===== config.mk =====
export PLATFORM = asap7
export DESIGN_NAME = counter_run_ctrl_flat
export DESIGN_NICKNAME = d
export VERILOG_FILES = /design/src/rtl/counter_run_ctrl_if.sv /design/src/rtl/counter_run_ctrl.sv /design/src/flat_wrapper.sv
export SDC_FILE = /design/constraint.sdc
export NUM_CORES = 1
export LEC_CHECK = 0
export BUFFER_PORTS_ARGS = -buffer_cell BUFx4_ASAP7_75t_R
export CAP_MARGIN = 30
export CORE_MARGIN = 0.75
export CORE_UTILIZATION = 54
export CORNER = TC
export CTS_CLUSTER_DIAMETER = 10
export DETAILED_ROUTE_END_ITERATION = 8
export PLACE_DENSITY = 0.78
export SLEW_MARGIN = 20
export SYNTH_ARGS = -nofsm -noshare
export SYNTH_HDL_FRONTEND = slang
export SYNTH_SLANG_ARGS = --single-unit

===== constraint.sdc =====
# times in ps, capacitances in fF
create_clock -name clk -period 360 [get_ports clk]
set_input_delay 36 -clock clk [delete_from_list [all_inputs] [get_ports clk]]
set_output_delay 36 -clock clk [all_outputs]
set_load 5 [all_outputs]

===== src/rtl/counter_run_ctrl_if.sv =====
// Command channel between the ui/uio decode logic and counter_run_ctrl.
// Carries a valid/ready handshake with a 2-bit opcode and a WIDTH-bit operand.
interface counter_run_ctrl_if #(
    parameter int unsigned WIDTH = 8
);
    logic             cmd_valid;
    logic             cmd_ready;
    logic [1:0]       cmd_op;
    logic [WIDTH-1:0] cmd_data;

    modport master (
        output cmd_valid,
        output cmd_op,
        output cmd_data,
        input  cmd_ready
    );

    modport slave (
        input  cmd_valid,
        input  cmd_op,
        input  cmd_data,
        output cmd_ready
    );
endinterface


===== src/rtl/counter_run_ctrl.sv =====
// Command-driven sequencer for the up-counter: CLEAR/LOAD/RUN/STOP, halts exactly on target and pulses done.
// Optional feature macro AUTO_RELOAD_EN: on reaching target, reload the counter and keep running until STOP.
module counter_run_ctrl #(
    parameter int unsigned WIDTH = 8
) (
    input  logic                 clk,
    input  logic                 rst,
    counter_run_ctrl_if.slave    cmd,
    input  logic [WIDTH-1:0]     cnt_val,
    output logic                 cnt_clr,
    output logic                 cnt_load,
    output logic [WIDTH-1:0]     cnt_load_val,
    output logic                 cnt_en,
    output logic                 busy,
    output logic                 done
);

    localparam logic [1:0] OP_CLEAR = 2'b00;
    localparam logic [1:0] OP_LOAD  = 2'b01;
    localparam logic [1:0] OP_RUN   = 2'b10;
    localparam logic [1:0] OP_STOP  = 2'b11;

    typedef enum logic [1:0] {
        ST_IDLE   = 2'd0,
        ST_RUN    = 2'd1,
        ST_DONE   = 2'd2
`ifdef AUTO_RELOAD_EN
        ,
        ST_RELOAD = 2'd3
`endif
    } state_t;

    state_t           state;
    logic [WIDTH-1:0] target;
`ifdef AUTO_RELOAD_EN
    logic [WIDTH-1:0] reload;
`endif

    logic             in_run_c;
    logic             is_stop_c;
    logic             accept_c;
    logic             at_target_c;
    logic [WIDTH-1:0] cnt_next_c;

`ifdef AUTO_RELOAD_EN
    assign in_run_c = (state == ST_RUN) || (state == ST_RELOAD);
`else
    assign in_run_c = (state == ST_RUN);
`endif

    assign is_stop_c     = (cmd.cmd_op == OP_STOP);
    assign cmd.cmd_ready = (state == ST_IDLE) || (in_run_c && is_stop_c);
    assign accept_c      = cmd.cmd_valid && cmd.cmd_ready;

    // Terminal test looks one increment ahead so the counter stops on target, not past it.
    assign cnt_next_c  = WIDTH'(cnt_val + WIDTH'(1));
    assign at_target_c = cnt_en && (cnt_next_c == target);

    assign busy = (state != ST_IDLE);

    always_ff @(posedge clk or posedge rst) begin
        if (rst) begin
            state        <= ST_IDLE;
            target       <= '0;
`ifdef AUTO_RELOAD_EN
            reload       <= '0;
`endif
            cnt_clr      <= 1'b0;
            cnt_load     <= 1'b0;
            cnt_load_val <= '0;
            cnt_en       <= 1'b0;
            done         <= 1'b0;
        end else begin
            // Strobes are single-cycle unless a state explicitly re-asserts them.
            cnt_clr  <= 1'b0;
            cnt_load <= 1'b0;
            done     <= 1'b0;

            case (state)
                ST_IDLE: begin
                    cnt_en <= 1'b0;
                    if (accept_c) begin
                        case (cmd.cmd_op)
                            OP_CLEAR: cnt_clr <= 1'b1;
                            OP_LOAD: begin
                                cnt_load     <= 1'b1;
                                cnt_load_val <= WIDTH'(cmd.cmd_data);
`ifdef AUTO_RELOAD_EN
                                reload       <= WIDTH'(cmd.cmd_data);
`endif
                            end
                            OP_RUN: begin
                                target <= WIDTH'(cmd.cmd_data);
                                if (WIDTH'(cmd.cmd_data) == cnt_val) begin
                                    state <= ST_DONE;
                                    done  <= 1'b1;
                                end else begin
                                    state  <= ST_RUN;
                                    cnt_en <= 1'b1;
                                end
                            end
                            default: ;
                        endcase
                    end
                end

                ST_RUN: begin
                    if (accept_c) begin
                        state  <= ST_IDLE;
                        cnt_en <= 1'b0;
                    end else if (at_target_c) begin
                        cnt_en <= 1'b0;
                        done   <= 1'b1;
`ifdef AUTO_RELOAD_EN
                        state        <= ST_RELOAD;
                        cnt_load     <= 1'b1;
                        cnt_load_val <= reload;
`else
                        state        <= ST_DONE;
`endif
                    end
                end

`ifdef AUTO_RELOAD_EN
                ST_RELOAD: begin
                    if (accept_c) begin
                        state  <= ST_IDLE;
                        cnt_en <= 1'b0;
                    end else if (reload == target) begin
                        // Reload value already equals target: every cycle is a terminal cycle.
                        done         <= 1'b1;
                        cnt_load     <= 1'b1;
                        cnt_load_val <= reload;
                    end else begin
                        state  <= ST_RUN;
                        cnt_en <= 1'b1;
                    end
                end
`endif

                ST_DONE: begin
                    state  <= ST_IDLE;
                    cnt_en <= 1'b0;
                end

                default: begin
                    state  <= ST_IDLE;
                    cnt_en <= 1'b0;
                end
            endcase
        end
    end

endmodule


===== src/flat_wrapper.sv =====
// flat-port wrapper written by rule: the top's interface ports become plain ports
module counter_run_ctrl_flat 
#(
    parameter int unsigned WIDTH = 8
)
  (clk, rst, cnt_val, cnt_clr, cnt_load, cnt_load_val, cnt_en, busy, done, cmd_cmd_valid, cmd_cmd_op, cmd_cmd_data, cmd_cmd_ready);
  counter_run_ctrl_if #(.WIDTH(WIDTH)) cmd_i ();
  input  logic clk;
  input  logic rst;
  input  logic [WIDTH-1:0] cnt_val;
  output logic cnt_clr;
  output logic cnt_load;
  output logic [WIDTH-1:0] cnt_load_val;
  output logic cnt_en;
  output logic busy;
  output logic done;
  input wire logic [$bits(cmd_i.cmd_valid)-1:0] cmd_cmd_valid;
  input wire logic [$bits(cmd_i.cmd_op)-1:0] cmd_cmd_op;
  input wire logic [$bits(cmd_i.cmd_data)-1:0] cmd_cmd_data;
  output wire logic [$bits(cmd_i.cmd_ready)-1:0] cmd_cmd_ready;
  assign cmd_i.cmd_valid = cmd_cmd_valid;
  assign cmd_i.cmd_op = cmd_cmd_op;
  assign cmd_i.cmd_data = cmd_cmd_data;
  assign cmd_cmd_ready = cmd_i.cmd_ready;
  counter_run_ctrl #(.WIDTH(WIDTH)) u_core (.clk(clk), .rst(rst), .cmd(cmd_i), .cnt_val(cnt_val), .cnt_clr(cnt_clr), .cnt_load(cnt_load), .cnt_load_val(cnt_load_val), .cnt_en(cnt_en), .busy(busy), .done(done));
endmodule

After elaboration in Yosys (flattened, before gate mapping)
Cells that the tools add are included.
{ "word_totals": {"regBits": 22, "in_bits": 21, "output_inout_bits": 14, "word_cells": 51} }
{ "op_classes": {"n_addsub": 1, "eq_ne": 9, "n_mux": 24, "n_reduce_logical": 10} }
{ "ops": {"columns": ["operator", "count"], "rows": [
  ["equality test 8 bit", 2],
  ["two-way mux 1 bit", 16],
  ["two-way mux 2 bit", 5],
  ["AND reduction 3 bit", 3],
  ["adder 8 x 1 -> 8 bit (second input constant)", 1],
  ["equality test 2 x 1 -> 1 bit (second input constant)", 2],
  ["equality test 2 bit (second input constant)", 2],
  ["logical NOT 2 bit", 2],
  ["case mux 1 bit (2 select lines)", 2],
  ["case mux 2 bit (2 select lines)", 1],
  ["logical AND 1 bit", 3],
  ["inequality test 3 bit (second input constant)", 1],
  ["inequality test 2 x 1 -> 1 bit (second input constant)", 1],
  ["inequality test 2 bit (second input constant)", 1],
  ["nonzero test 2 bit", 1],
  ["logical OR 1 bit", 1]
]} }

Logic depth before layout (Yosys ltp)
Gate-level depths: netlist of run 1.
{ "logic_depth": {"ltp_word": 6, "depth_mapped": 7, "ltp_nobuf": 6} }

Worst setup path before layout of run 1
No wires, ideal clock.
{ "synth_timing": {"kind": "register to register", "start": "reg u_core.state[1]", "end": "reg u_core.target[1]", "setup_ps": 18.9, "arrival_ps": 252.3, "required_ps": 341.1, "path_slack_ps": 88.8, "stages_incl_launch_ff": 8, "n_path_buf": 2, "synth_period_minus_slack_ps": 271.2, "path_cell_list": "DFFASRHQNx1 AND2x2 INVx1 OR3x1 BUFx2 BUFx2 NAND2x1 OA21x2"} }
{ "synth_via": {"elab_chain_cells": 5, "elab_cells_between_ends": 6, "classes_between": "1 x eq/ne; 5 x reduce/logical"} }
{ "synth_rtl": {"columns": ["item", "line_no", "source"], "rows": [
  ["start, declared", "counter_run_ctrl.sv:33", "state_t state;"],
  ["start signal, assigned", "counter_run_ctrl.sv:63", "state <= ST_IDLE;"],
  ["start signal, assigned", "counter_run_ctrl.sv:95", "state <= ST_DONE;"],
  ["start signal, assigned", "counter_run_ctrl.sv:98", "state <= ST_RUN;"],
  ["equality test 2 x 1 -> 1 bit", "counter_run_ctrl.sv:48", "assign in_run_c = (state == ST_RUN);"],
  ["logical AND 1 bit", "counter_run_ctrl.sv:52", "assign cmd.cmd_ready = (state == ST_IDLE) || (in_run_c && is_stop_c);"],
  ["logical OR 1 bit", "counter_run_ctrl.sv:52", null],
  ["logical AND 1 bit", "counter_run_ctrl.sv:53", "assign accept_c = cmd.cmd_valid && cmd.cmd_ready;"],
  ["AND reduction 3 bit (no source line) *", null, null],
  ["end signal, assigned", "counter_run_ctrl.sv:93", "target <= WIDTH'(cmd.cmd_data);"],
  ["end, declared", "counter_run_ctrl.sv:34", "logic [WIDTH-1:0] target;"]
]} }
Mark *: on every way between the ends. The rest lies on a longest branch, timed or not.
A chain may end at the register's enable or synchronous reset.

Worst setup path after layout of run 1
{ "layout_timing": {"start": "reg u_core.target[3]", "end": "reg u_core.state[1]"} }
{ "layout_via": {"elab_chain_cells": 4} }
{ "layout_rtl": {"columns": ["item", "line_no", "source"], "rows": [
  ["equality test 8 bit", "counter_run_ctrl.sv:57", "assign at_target_c = cnt_en && (cnt_next_c == target);"],
  ["logical AND 1 bit", "counter_run_ctrl.sv:57", null],
  ["inequality test 3 bit (no source line)", null, null],
  ["AND reduction 3 bit (no source line)", null, null]
]} }
Every way passes these cells.

==> impl_metrics.prom, run 1 <==
# TYPE chip_impl_metric gauge
chip_impl_metric{name="r2r_slack",unit="ps"} 84
chip_impl_metric{name="layout.filler_cells",unit=""} 210
chip_impl_metric{name="p_per_area",unit="nW/um^2"} 10700
chip_impl_info{name="criticalPathCategory",value="reg2reg"} 1
chip_impl_metric{name="grt_total_ovfl",unit=""} 0
chip_impl_metric{name="fp.dieH",unit="um"} 7.56
chip_impl_info{name="regToRegEndpoint",value="u_core.state[1]$_DFFE_PP0P_"} 1
chip_impl_metric{name="vias",unit=""} 1347
chip_impl_info{name="post_synth_most_frequent_cells",value="DFFASRHQNx1_ASAP7_75t_R (22), INVx1_ASAP7_75t_R (20), OA21x2_ASAP7_75t_R (18)"} 1
chip_impl_metric{name="floorplan.rows",unit=""} 22
chip_impl_metric{name="synth_top_cell_area_share",unit="%"} 42.0
chip_impl_metric{name="final.min_clock_period",unit="ps"} 276
chip_impl_info{name="globalRoute.busiestLayer",value="M3"} 1
chip_impl_info{name="startpoint",value="u_core.target[3]$_DFFE_PP0P_"} 1
chip_impl_metric{name="drcViolationCount",unit=""} 0
chip_impl_metric{name="design.portCount",unit=""} 35
chip_impl_metric{name="grt_pass1_wl",unit="um"} 591
chip_impl_metric{name="crit_cells",unit=""} 6
chip_impl_metric{name="cts-root-to-sink-buffers",unit=""} 2
chip_impl_metric{name="yosysWarningCount",unit=""} 1
chip_impl_metric{name="global_route.usage.m2",unit="%"} 16.3
chip_impl_info{name="critPathCaptureType",value="register"} 1
chip_impl_metric{name="design.final.nets",unit=""} 214
chip_impl_metric{name="critPathArrivalTime",unit="ps"} 315
chip_impl_metric{name="m4_usage",unit="%"} 2.32
chip_impl_metric{name="drive_gt1_share",unit="%"} 41.1
chip_impl_metric{name="cts-htree-levels",unit=""} 1
chip_impl_info{name="worst_hold_path_type",value="in2reg"} 1
chip_impl_metric{name="synthSimpleGateAreaFrac",unit="%"} 17.4
chip_impl_metric{name="fmaxAchievable",unit="GHz"} 3.62
chip_impl_metric{name="first_global_vias",unit=""} 1419
chip_impl_metric{name="place.port_buffers",unit=""} 34
chip_impl_metric{name="cts-hold-fix-buffers",unit=""} 0
chip_impl_metric{name="timing.slew.headroom",unit="%"} 43.5
chip_impl_info{name="worstSetupStartpointType",value="register"} 1
chip_impl_metric{name="worst_clock_skew",unit="ps"} 4.22
chip_impl_metric{name="place.detailed.hpwl",unit="um"} 269
chip_impl_info{name="path_cells",value="XNOR2x2 -> OR4x1 -> OA211x2 -> NOR2x1 -> AO32x1 -> OA21x2"} 1
chip_impl_metric{name="post_drt_via_cell_ratio",unit=""} 5.71
chip_impl_metric{name="required_worst_endpoint",unit="ps"} 399
chip_impl_metric{name="finalCritPeriodShare",unit="%"} 76.8
chip_impl_metric{name="gp_congestion",unit=""} 0.484
chip_impl_info{name="synth.most_common_cell",value="DFFASRHQNx1_ASAP7_75t_R"} 1
chip_impl_metric{name="wl",unit="um"} 341
chip_impl_metric{name="cts_post_setup_buffers_inserted",unit=""} 0
chip_impl_metric{name="max_cap_violations",unit=""} 0
chip_impl_metric{name="clk_latency",unit="ps"} 50
chip_impl_metric{name="synth_compound_area_share",unit="%"} 18.3
chip_impl_metric{name="global_route.usage.total",unit="%"} 8.14
chip_impl_info{name="timing.rr.start",value="u_core.target[3]$_DFFE_PP0P_"} 1
chip_impl_info{name="synth.area.top_cells",value="DFFASRHQNx1_ASAP7_75t_R (42%), XNOR2x2_ASAP7_75t_R (9.7%), OA21x2_ASAP7_75t_R (9.3%), NAND2x1_ASAP7_75t_R (5.7%), AO21x1_ASAP7_75t_R (4.4%)"} 1
chip_impl_metric{name="netlist_area",unit="um^2"} 19.9
chip_impl_metric{name="ir_worst_vdd",unit="mV"} 3.60
chip_impl_info{name="cts_root_buffer",value="BUFx2_ASAP7_75t_R"} 1
chip_impl_metric{name="synthArstFlopShare",unit="%"} 100
chip_impl_metric{name="tritoncts_num_sinks",unit=""} 22
chip_impl_metric{name="final.setup.tns",unit="ps"} 0
chip_impl_metric{name="final_core_utilization",unit="%"} 70.3
chip_impl_metric{name="timing.critical_path.slowest_cell_delay",unit="ps"} 71
chip_impl_metric{name="gr-usage-m3",unit="%"} 17.8
chip_impl_info{name="timing.critical_path.slowest_stage_cell",value="DFFASRHQNx1_ASAP7_75t_R"} 1
chip_impl_metric{name="drtPass1Iterations",unit=""} 2
chip_impl_metric{name="critPathBufInv",unit=""} 0
chip_impl_metric{name="timing.final.setup_violations",unit=""} 0
chip_impl_metric{name="clock_buffers_created_by_tritoncts",unit=""} 3
chip_impl_metric{name="routed_wire_length_per_instance",unit="um"} 1.44
chip_impl_metric{name="die_area",unit="um^2"} 57.2
chip_impl_info{name="outcome",value="finished, final reports clean"} 1
chip_impl_metric{name="floorplan.core_area",unit="um^2"} 35.9
chip_impl_metric{name="synthesis.instances",unit=""} 139
chip_impl_metric{name="timing.final.hold_violations",unit=""} 0
chip_impl_metric{name="postRouteAntennaNets",unit=""} 0
chip_impl_metric{name="register_to_register_path_depth",unit=""} 6
chip_impl_metric{name="pin_count_of_the_biggest_net_entering_global_routing",unit=""} 23
chip_impl_metric{name="synth.ff_latch_count",unit=""} 22
chip_impl_metric{name="timing_worst_slew_pin_value",unit="ps"} 181
chip_impl_metric{name="area.growth.synth_to_final",unit="%"} 27.1
chip_impl_info{name="synth_comb_area_leader",value="compound AO/OA/AOI/OAI gates"} 1
chip_impl_info{name="library_cell_occupying_the_most_area_in_the_post_synthesis_netlist",value="DFFASRHQNx1_ASAP7_75t_R"} 1
chip_impl_metric{name="synthesized_area_fraction_occupied_by_xor_and_xnor_cells",unit="%"} 14.8
chip_impl_info{name="cts_tree",value="built"} 1
chip_impl_metric{name="syn_avg_cell_area",unit="um^2"} 0.143
chip_impl_metric{name="clk_transition_reported_paths",unit="ps"} 40
chip_impl_metric{name="dr.first_iter.drc_count",unit=""} 10
chip_impl_metric{name="yosys.area_share.adder",unit="%"} 0
chip_impl_metric{name="timing.final.max_slew_violations",unit=""} 0
chip_impl_metric{name="synth-seq-area-share",unit="%"} 42.0
chip_impl_metric{name="antenna-diode-count",unit=""} 0
chip_impl_metric{name="cts_resized",unit=""} 0
chip_impl_metric{name="critical_path.max_fanout",unit=""} 3
chip_impl_metric{name="leakage",unit="nW"} 17.5
chip_impl_info{name="grt_setup_unrepaired",value="false"} 1
chip_impl_metric{name="floorplan.initialDensity",unit="%"} 55.3
chip_impl_info{name="cp_top_family",value="compound AO/OA/AOI/OAI gates"} 1
chip_impl_info{name="postSynth.topFlopCell",value="DFFASRHQNx1_ASAP7_75t_R"} 1
chip_impl_info{name="worst_hold_startpoint",value="cmd_cmd_data[4]"} 1
chip_impl_metric{name="die_width",unit="um"} 7.56
chip_impl_info{name="crit_path_end",value="u_core.state[1]$_DFFE_PP0P_"} 1
chip_impl_metric{name="synth_cell_type_count",unit=""} 25
[worst min-delay path by stage]
stage                                    endpoint  slack (ps)  cells past startpoint
6_report       u_core.cnt_load_val[4]$_DFFE_PP0P_          10                      2
5_1_grt              u_core.target[3]$_DFFE_PP0P_           7                      2
4_1_cts              u_core.target[3]$_DFFE_PP0P_           9                      2
3_5_place_dp         u_core.target[2]$_DFFE_PP0P_          73                      2
3_3_place_gp   u_core.cnt_load_val[7]$_DFFE_PP0P_          73                      2
2_1_floorplan  u_core.cnt_load_val[0]$_DFFE_PP0P_          47                      1
[sequential cells by signal (all words and copies together) (netlist names)]
signal               cells
u_core.cnt_load          1
u_core.state             2
u_core.done              1
u_core.cnt_clr           1
u_core.cnt_en            1
u_core.cnt_load_val      8
u_core.target            8
[where the power goes]
group	internal (mW)	switching, mW	total, mW
registers	0.0889	0.0122	0.101
logic	0.0739	0.0617	0.136
clock network	0.00984	0.0236	0.0334
[cells by family after synthesis]
| family | count (synthesis) |
|---|---|
| other | 1 |
| flip-flops | 22 |
| AND/OR/NAND/NOR | 37 |
| buffers and inverters | 26 |
| AO/OA/AOI/OAI | 35 |
| XOR/XNOR | 18 |
[per-layer routing]
layer | up-vias | routed length (um)
M7 | - | 0
M6 | 0 | 0
M5 | 0 | 15
M4 | 24 | 24
M3 | 66 | 177
M2 | 725 | 124
M1 | 532 | -
[per-stage QoR]
stage | setup slack (ps) | instances | total power [mW] | hold WS, ps | instance area (um^2)
6_report | 83.5 | 236 | 0.270 | 9.68 | 25.2
5_1_grt | 74.4 | 236 | 0.280 | 6.84 | 25.2
4_1_cts | 84.0 | 236 | 0.271 | 8.79 | 25.2
3_5_place_dp | 89.1 | 232 | 0.239 | 73.4 | 24.9
3_3_place_gp | 92.3 | 232 | 0.238 | 73.3 | 24.9
2_1_floorplan | 88.8 | 160 | 0.207 | 46.7 | 20.8
[cells in the final DEF, fill, tap and decap left out, types with 3 or more instances in the layout]
master                   netlist  layout
TIEHIx1_ASAP7_75t_R            1      22
INVx1_ASAP7_75t_R             20      20
NOR2x1_ASAP7_75t_R             4       4
AO21x1_ASAP7_75t_R            10      10
NAND2x1_ASAP7_75t_R           13      13
BUFx4_ASAP7_75t_R              0      34
DFFASRHQNx1_ASAP7_75t_R       22      22
XOR2x2_ASAP7_75t_R             3       3
OA21x2_ASAP7_75t_R            18      18
AND2x2_ASAP7_75t_R             5       5
AND4x1_ASAP7_75t_R             3       3
XNOR2x1_ASAP7_75t_R            3       3
AND3x1_ASAP7_75t_R             6       6
XNOR2x2_ASAP7_75t_R           12      12
BUFx2_ASAP7_75t_R              4       3
[cell type report]
type                       instances  area [um^2]  area share (%)
clock buffer                       3        0.219           0.867
clock inverter                     1       0.0729           0.289
inverter                          20        0.875            3.47
multi-input combinational         90         10.0            39.7
sequential                        22         8.34            33.0
tap                               44         1.28            5.08
tie                               22        0.962            3.81
timing repair buffer              34         3.47            13.7
Power figures use the tool's default switching activity.
==> inputs of run 2 (changes only) <==
--- a/config.mk
+++ b/config.mk
@@ -8,11 +8,11 @@
 export BUFFER_PORTS_ARGS = -buffer_cell BUFx4_ASAP7_75t_R
 export CAP_MARGIN = 30
 export CORE_MARGIN = 0.75
-export CORE_UTILIZATION = 54
+export CORE_UTILIZATION = 49
 export CORNER = TC
 export CTS_CLUSTER_DIAMETER = 10
 export DETAILED_ROUTE_END_ITERATION = 8
-export PLACE_DENSITY = 0.78
+export PLACE_DENSITY = 0.75
 export SLEW_MARGIN = 20
 export SYNTH_ARGS = -nofsm -noshare
 export SYNTH_HDL_FRONTEND = slang
==> constraint.sdc (replaced) <==
# times in ps, capacitances in fF
create_clock -name clk -period 230 [get_ports clk]
set_input_delay 23 -clock clk [delete_from_list [all_inputs] [get_ports clk]]
set_output_delay 23 -clock clk [all_outputs]
set_load 5 [all_outputs]
==> run 2 against run 1 <==
  * The run now ends with negative setup slack unresolved
  * Clock skew rose by 1.3 ps
  * Via count rose by 10%
  * Sequential power up 54%
  * Critical endpoint unchanged
  * Largest cell class unchanged
  * Largest power group unchanged
==> impl_metrics.prom, run 2 (same netlist as run 1, synthesis figures left out) <==
# TYPE chip_impl_metric gauge
chip_impl_metric{name="vias",unit=""} 1485
chip_impl_metric{name="required_worst_endpoint",unit="ps"} 267
chip_impl_info{name="regToRegEndpoint",value="u_core.state[1]$_DFFE_PP0P_"} 1
chip_impl_metric{name="cts-root-to-sink-buffers",unit=""} 2
chip_impl_metric{name="design.final.nets",unit=""} 242
chip_impl_metric{name="fp.dieH",unit="um"} 7.87
chip_impl_metric{name="area.growth.synth_to_final",unit="%"} 40.7
chip_impl_metric{name="clk_latency",unit="ps"} 50
chip_impl_info{name="worst_hold_startpoint",value="cmd_cmd_data[5]"} 1
chip_impl_metric{name="tritoncts_num_sinks",unit=""} 22
chip_impl_info{name="worst_hold_path.endpoint",value="u_core.target[5]$_DFFE_PP0P_"} 1
chip_impl_metric{name="timing.final.max_slew_violations",unit=""} 0
chip_impl_metric{name="drtPass1Iterations",unit=""} 2
chip_impl_metric{name="grt_total_ovfl",unit=""} 0
chip_impl_metric{name="clock_buffers_created_by_tritoncts",unit=""} 3
chip_impl_metric{name="design.portCount",unit=""} 35
chip_impl_metric{name="fmaxAchievable",unit="GHz"} 3.91
chip_impl_metric{name="wirelength_m2",unit="um"} 135
chip_impl_info{name="timing.critical_path.slowest_stage_cell",value="DFFASRHQNx1_ASAP7_75t_R"} 1
chip_impl_metric{name="p_per_area",unit="nW/um^2"} 16200
chip_impl_metric{name="gp_congestion",unit=""} 0.518
chip_impl_metric{name="timing.final.setup_violations",unit=""} 4
chip_impl_info{name="startpoint",value="u_core.target[3]$_DFFE_PP0P_"} 1
chip_impl_metric{name="stdcell_area",unit="um^2"} 27.9
chip_impl_metric{name="postPlaceCellArea",unit="um^2"} 26.8
chip_impl_metric{name="worst_hold_path.num_cells",unit=""} 3
chip_impl_metric{name="antenna-diode-count",unit=""} 0
chip_impl_info{name="timing.rr.start",value="u_core.target[3]$_DFFE_PP0P_"} 1
chip_impl_info{name="critPathCaptureType",value="register"} 1
chip_impl_metric{name="finalCritPeriodShare",unit="%"} 111
chip_impl_metric{name="drive_gt1_share",unit="%"} 50.0
chip_impl_metric{name="setup_slack",unit="ps"} -25.5
chip_impl_info{name="layout.cells.most_common_list",value="BUFx4_ASAP7_75t_R (33), DFFASRHQNx1_ASAP7_75t_R (22), TIEHIx1_ASAP7_75t_R (22)"} 1
chip_impl_metric{name="final.min_clock_period",unit="ps"} 256
chip_impl_info{name="violated_checks",value="negative setup slack"} 1
chip_impl_metric{name="grt_pass1_wl",unit="um"} 637
chip_impl_metric{name="dr.first_iter.drc_count",unit=""} 10
chip_impl_info{name="criticalPathCategory",value="reg2reg"} 1
chip_impl_metric{name="post_drt_via_cell_ratio",unit=""} 5.58
chip_impl_metric{name="worst_clock_skew",unit="ps"} 5.51
chip_impl_metric{name="cts-htree-levels",unit=""} 1
chip_impl_metric{name="routed_wire_length_per_instance",unit="um"} 1.44
chip_impl_metric{name="postRouteAntennaNets",unit=""} 0
chip_impl_metric{name="first_global_vias",unit=""} 1491
chip_impl_metric{name="drcViolationCount",unit=""} 0
chip_impl_metric{name="timing.slew.headroom",unit="%"} 41.5
chip_impl_metric{name="pin_count_of_the_biggest_net_entering_global_routing",unit=""} 23
chip_impl_metric{name="critical_path.max_fanout",unit=""} 2
chip_impl_info{name="reg_top3",value="u_core.cnt_load_val x8, u_core.target x8, u_core.state x2"} 1
chip_impl_metric{name="timing.critical_path.slowest_cell_delay",unit="ps"} 69
chip_impl_info{name="outcome",value="finished with violations"} 1
chip_impl_metric{name="place.detailed.hpwl",unit="um"} 302
chip_impl_info{name="path_cells",value="XNOR2x2 -> OR4x1 -> OA211x2 -> NOR2x1 -> AO32x1 -> OA21x2"} 1
chip_impl_info{name="cts_tree",value="built"} 1
chip_impl_metric{name="place.port_buffers",unit=""} 34
chip_impl_metric{name="clk_transition_reported_paths",unit="ps"} 41
chip_impl_metric{name="final.setup.tns",unit="ps"} -81.0
chip_impl_metric{name="die_width",unit="um"} 7.87
chip_impl_metric{name="ir_worst_vdd",unit="mV"} 6.20
chip_impl_metric{name="max_cap_violations",unit=""} 0
chip_impl_metric{name="final_core_utilization",unit="%"} 71.2
chip_impl_metric{name="register_to_register_path_depth",unit=""} 6
chip_impl_metric{name="die_area",unit="um^2"} 61.9
chip_impl_metric{name="critPathArrivalTime",unit="ps"} 292
chip_impl_info{name="cts_root_buffer",value="BUFx2_ASAP7_75t_R"} 1
chip_impl_metric{name="leakage",unit="nW"} 21.0
chip_impl_info{name="worst_hold_path_type",value="in2reg"} 1
chip_impl_metric{name="layout.filler_cells",unit=""} 216
chip_impl_info{name="worstSetupStartpointType",value="register"} 1
chip_impl_info{name="layout.cells.most_common",value="BUFx4_ASAP7_75t_R"} 1
chip_impl_metric{name="r2r_slack",unit="ps"} -26
chip_impl_metric{name="timing_worst_slew_pin_value",unit="ps"} 187
chip_impl_metric{name="wl",unit="um"} 383
chip_impl_metric{name="floorplan.initialDensity",unit="%"} 50.6
chip_impl_metric{name="m3_length",unit="um"} 201
chip_impl_metric{name="total_power",unit="mW"} 0.452
chip_impl_metric{name="global_route.usage.total",unit="%"} 8.33
chip_impl_metric{name="m4_wirelength",unit="um"} 28
chip_impl_metric{name="floorplan.core_area",unit="um^2"} 39.2
chip_impl_info{name="grt_setup_unrepaired",value="true"} 1
chip_impl_metric{name="floorplan.rows",unit=""} 23
chip_impl_metric{name="timing.final.hold_violations",unit=""} 0
## run 2: how the worst max path moves through the flow
stage                             endpoint  cells past startpoint  slack [ps]
2_1_floorplan        u_core.done$_DFF_PP0_                      6         -29
6_report       u_core.state[1]$_DFFE_PP0P_                      6         -26
5_1_grt              u_core.done$_DFF_PP0_                      6         -32
4_1_cts              u_core.done$_DFF_PP0_                      6         -28
3_3_place_gp   u_core.state[1]$_DFFE_PP0P_                      6         -26
3_5_place_dp         u_core.done$_DFF_PP0_                      6         -31
## run 2: area by class of cell
| type | count | area (um^2) | share of cell area, % |
|---|---|---|---|
| tie cells | 22 | 0.962 | 3.44 |
| well taps | 46 | 1.34 | 4.80 |
| clock buffers | 3 | 0.219 | 0.782 |
| repair buffers | 62 | 5.93 | 21.2 |
| clock inverters | 1 | 0.0729 | 0.261 |
| flip-flops and latches | 22 | 8.34 | 29.8 |
| multi-input cells | 90 | 10.2 | 36.5 |
| inverters | 20 | 0.889 | 3.18 |
## run 2: layer usage
layer  track usage (%)  share of wire (%)
M2                16.6                 35
M3                18.6                 52
M4                2.24                7.3
M5                2.88                4.7
M6                   0                  0
M7                   0                  0
## run 2: stage by stage
stage | setup slack (ps) | hold slack, ps | std cells
2_1_floorplan | -29.0 | 33.4 | 160
3_3_place_gp | -26.4 | 60.2 | 252
3_5_place_dp | -31.5 | 60.6 | 252
4_1_cts | -27.7 | 14.5 | 266
5_1_grt | -31.7 | 12.8 | 266
6_report | -25.5 | 14.1 | 266
## run 2: critical path: cells and delay by family, from the launching register on
| kind | cells | cell delay (ps) |
|---|---|---|
| AND/OR/NAND/NOR | 2 | 46 |
| AO/OA/AOI/OAI | 3 | 89 |
| flip-flops | 1 | 69 |
| XOR/XNOR | 1 | 40 |
## run 2: what timing repair did
action,4_1_cts,5_1_grt
setup buffers,2,0
endpoints found under the setup margin,10,11
hold buffers,8,0
endpoints found under the hold margin,12,0
gates resized for setup,1,2
pin swaps,6,4
## run 2: power by group
part / switching, mW / internal, mW
logic: 0.106 / 0.138
clock network: 0.0361 / 0.0154
registers: 0.0165 / 0.139
total: 0.159 / 0.293
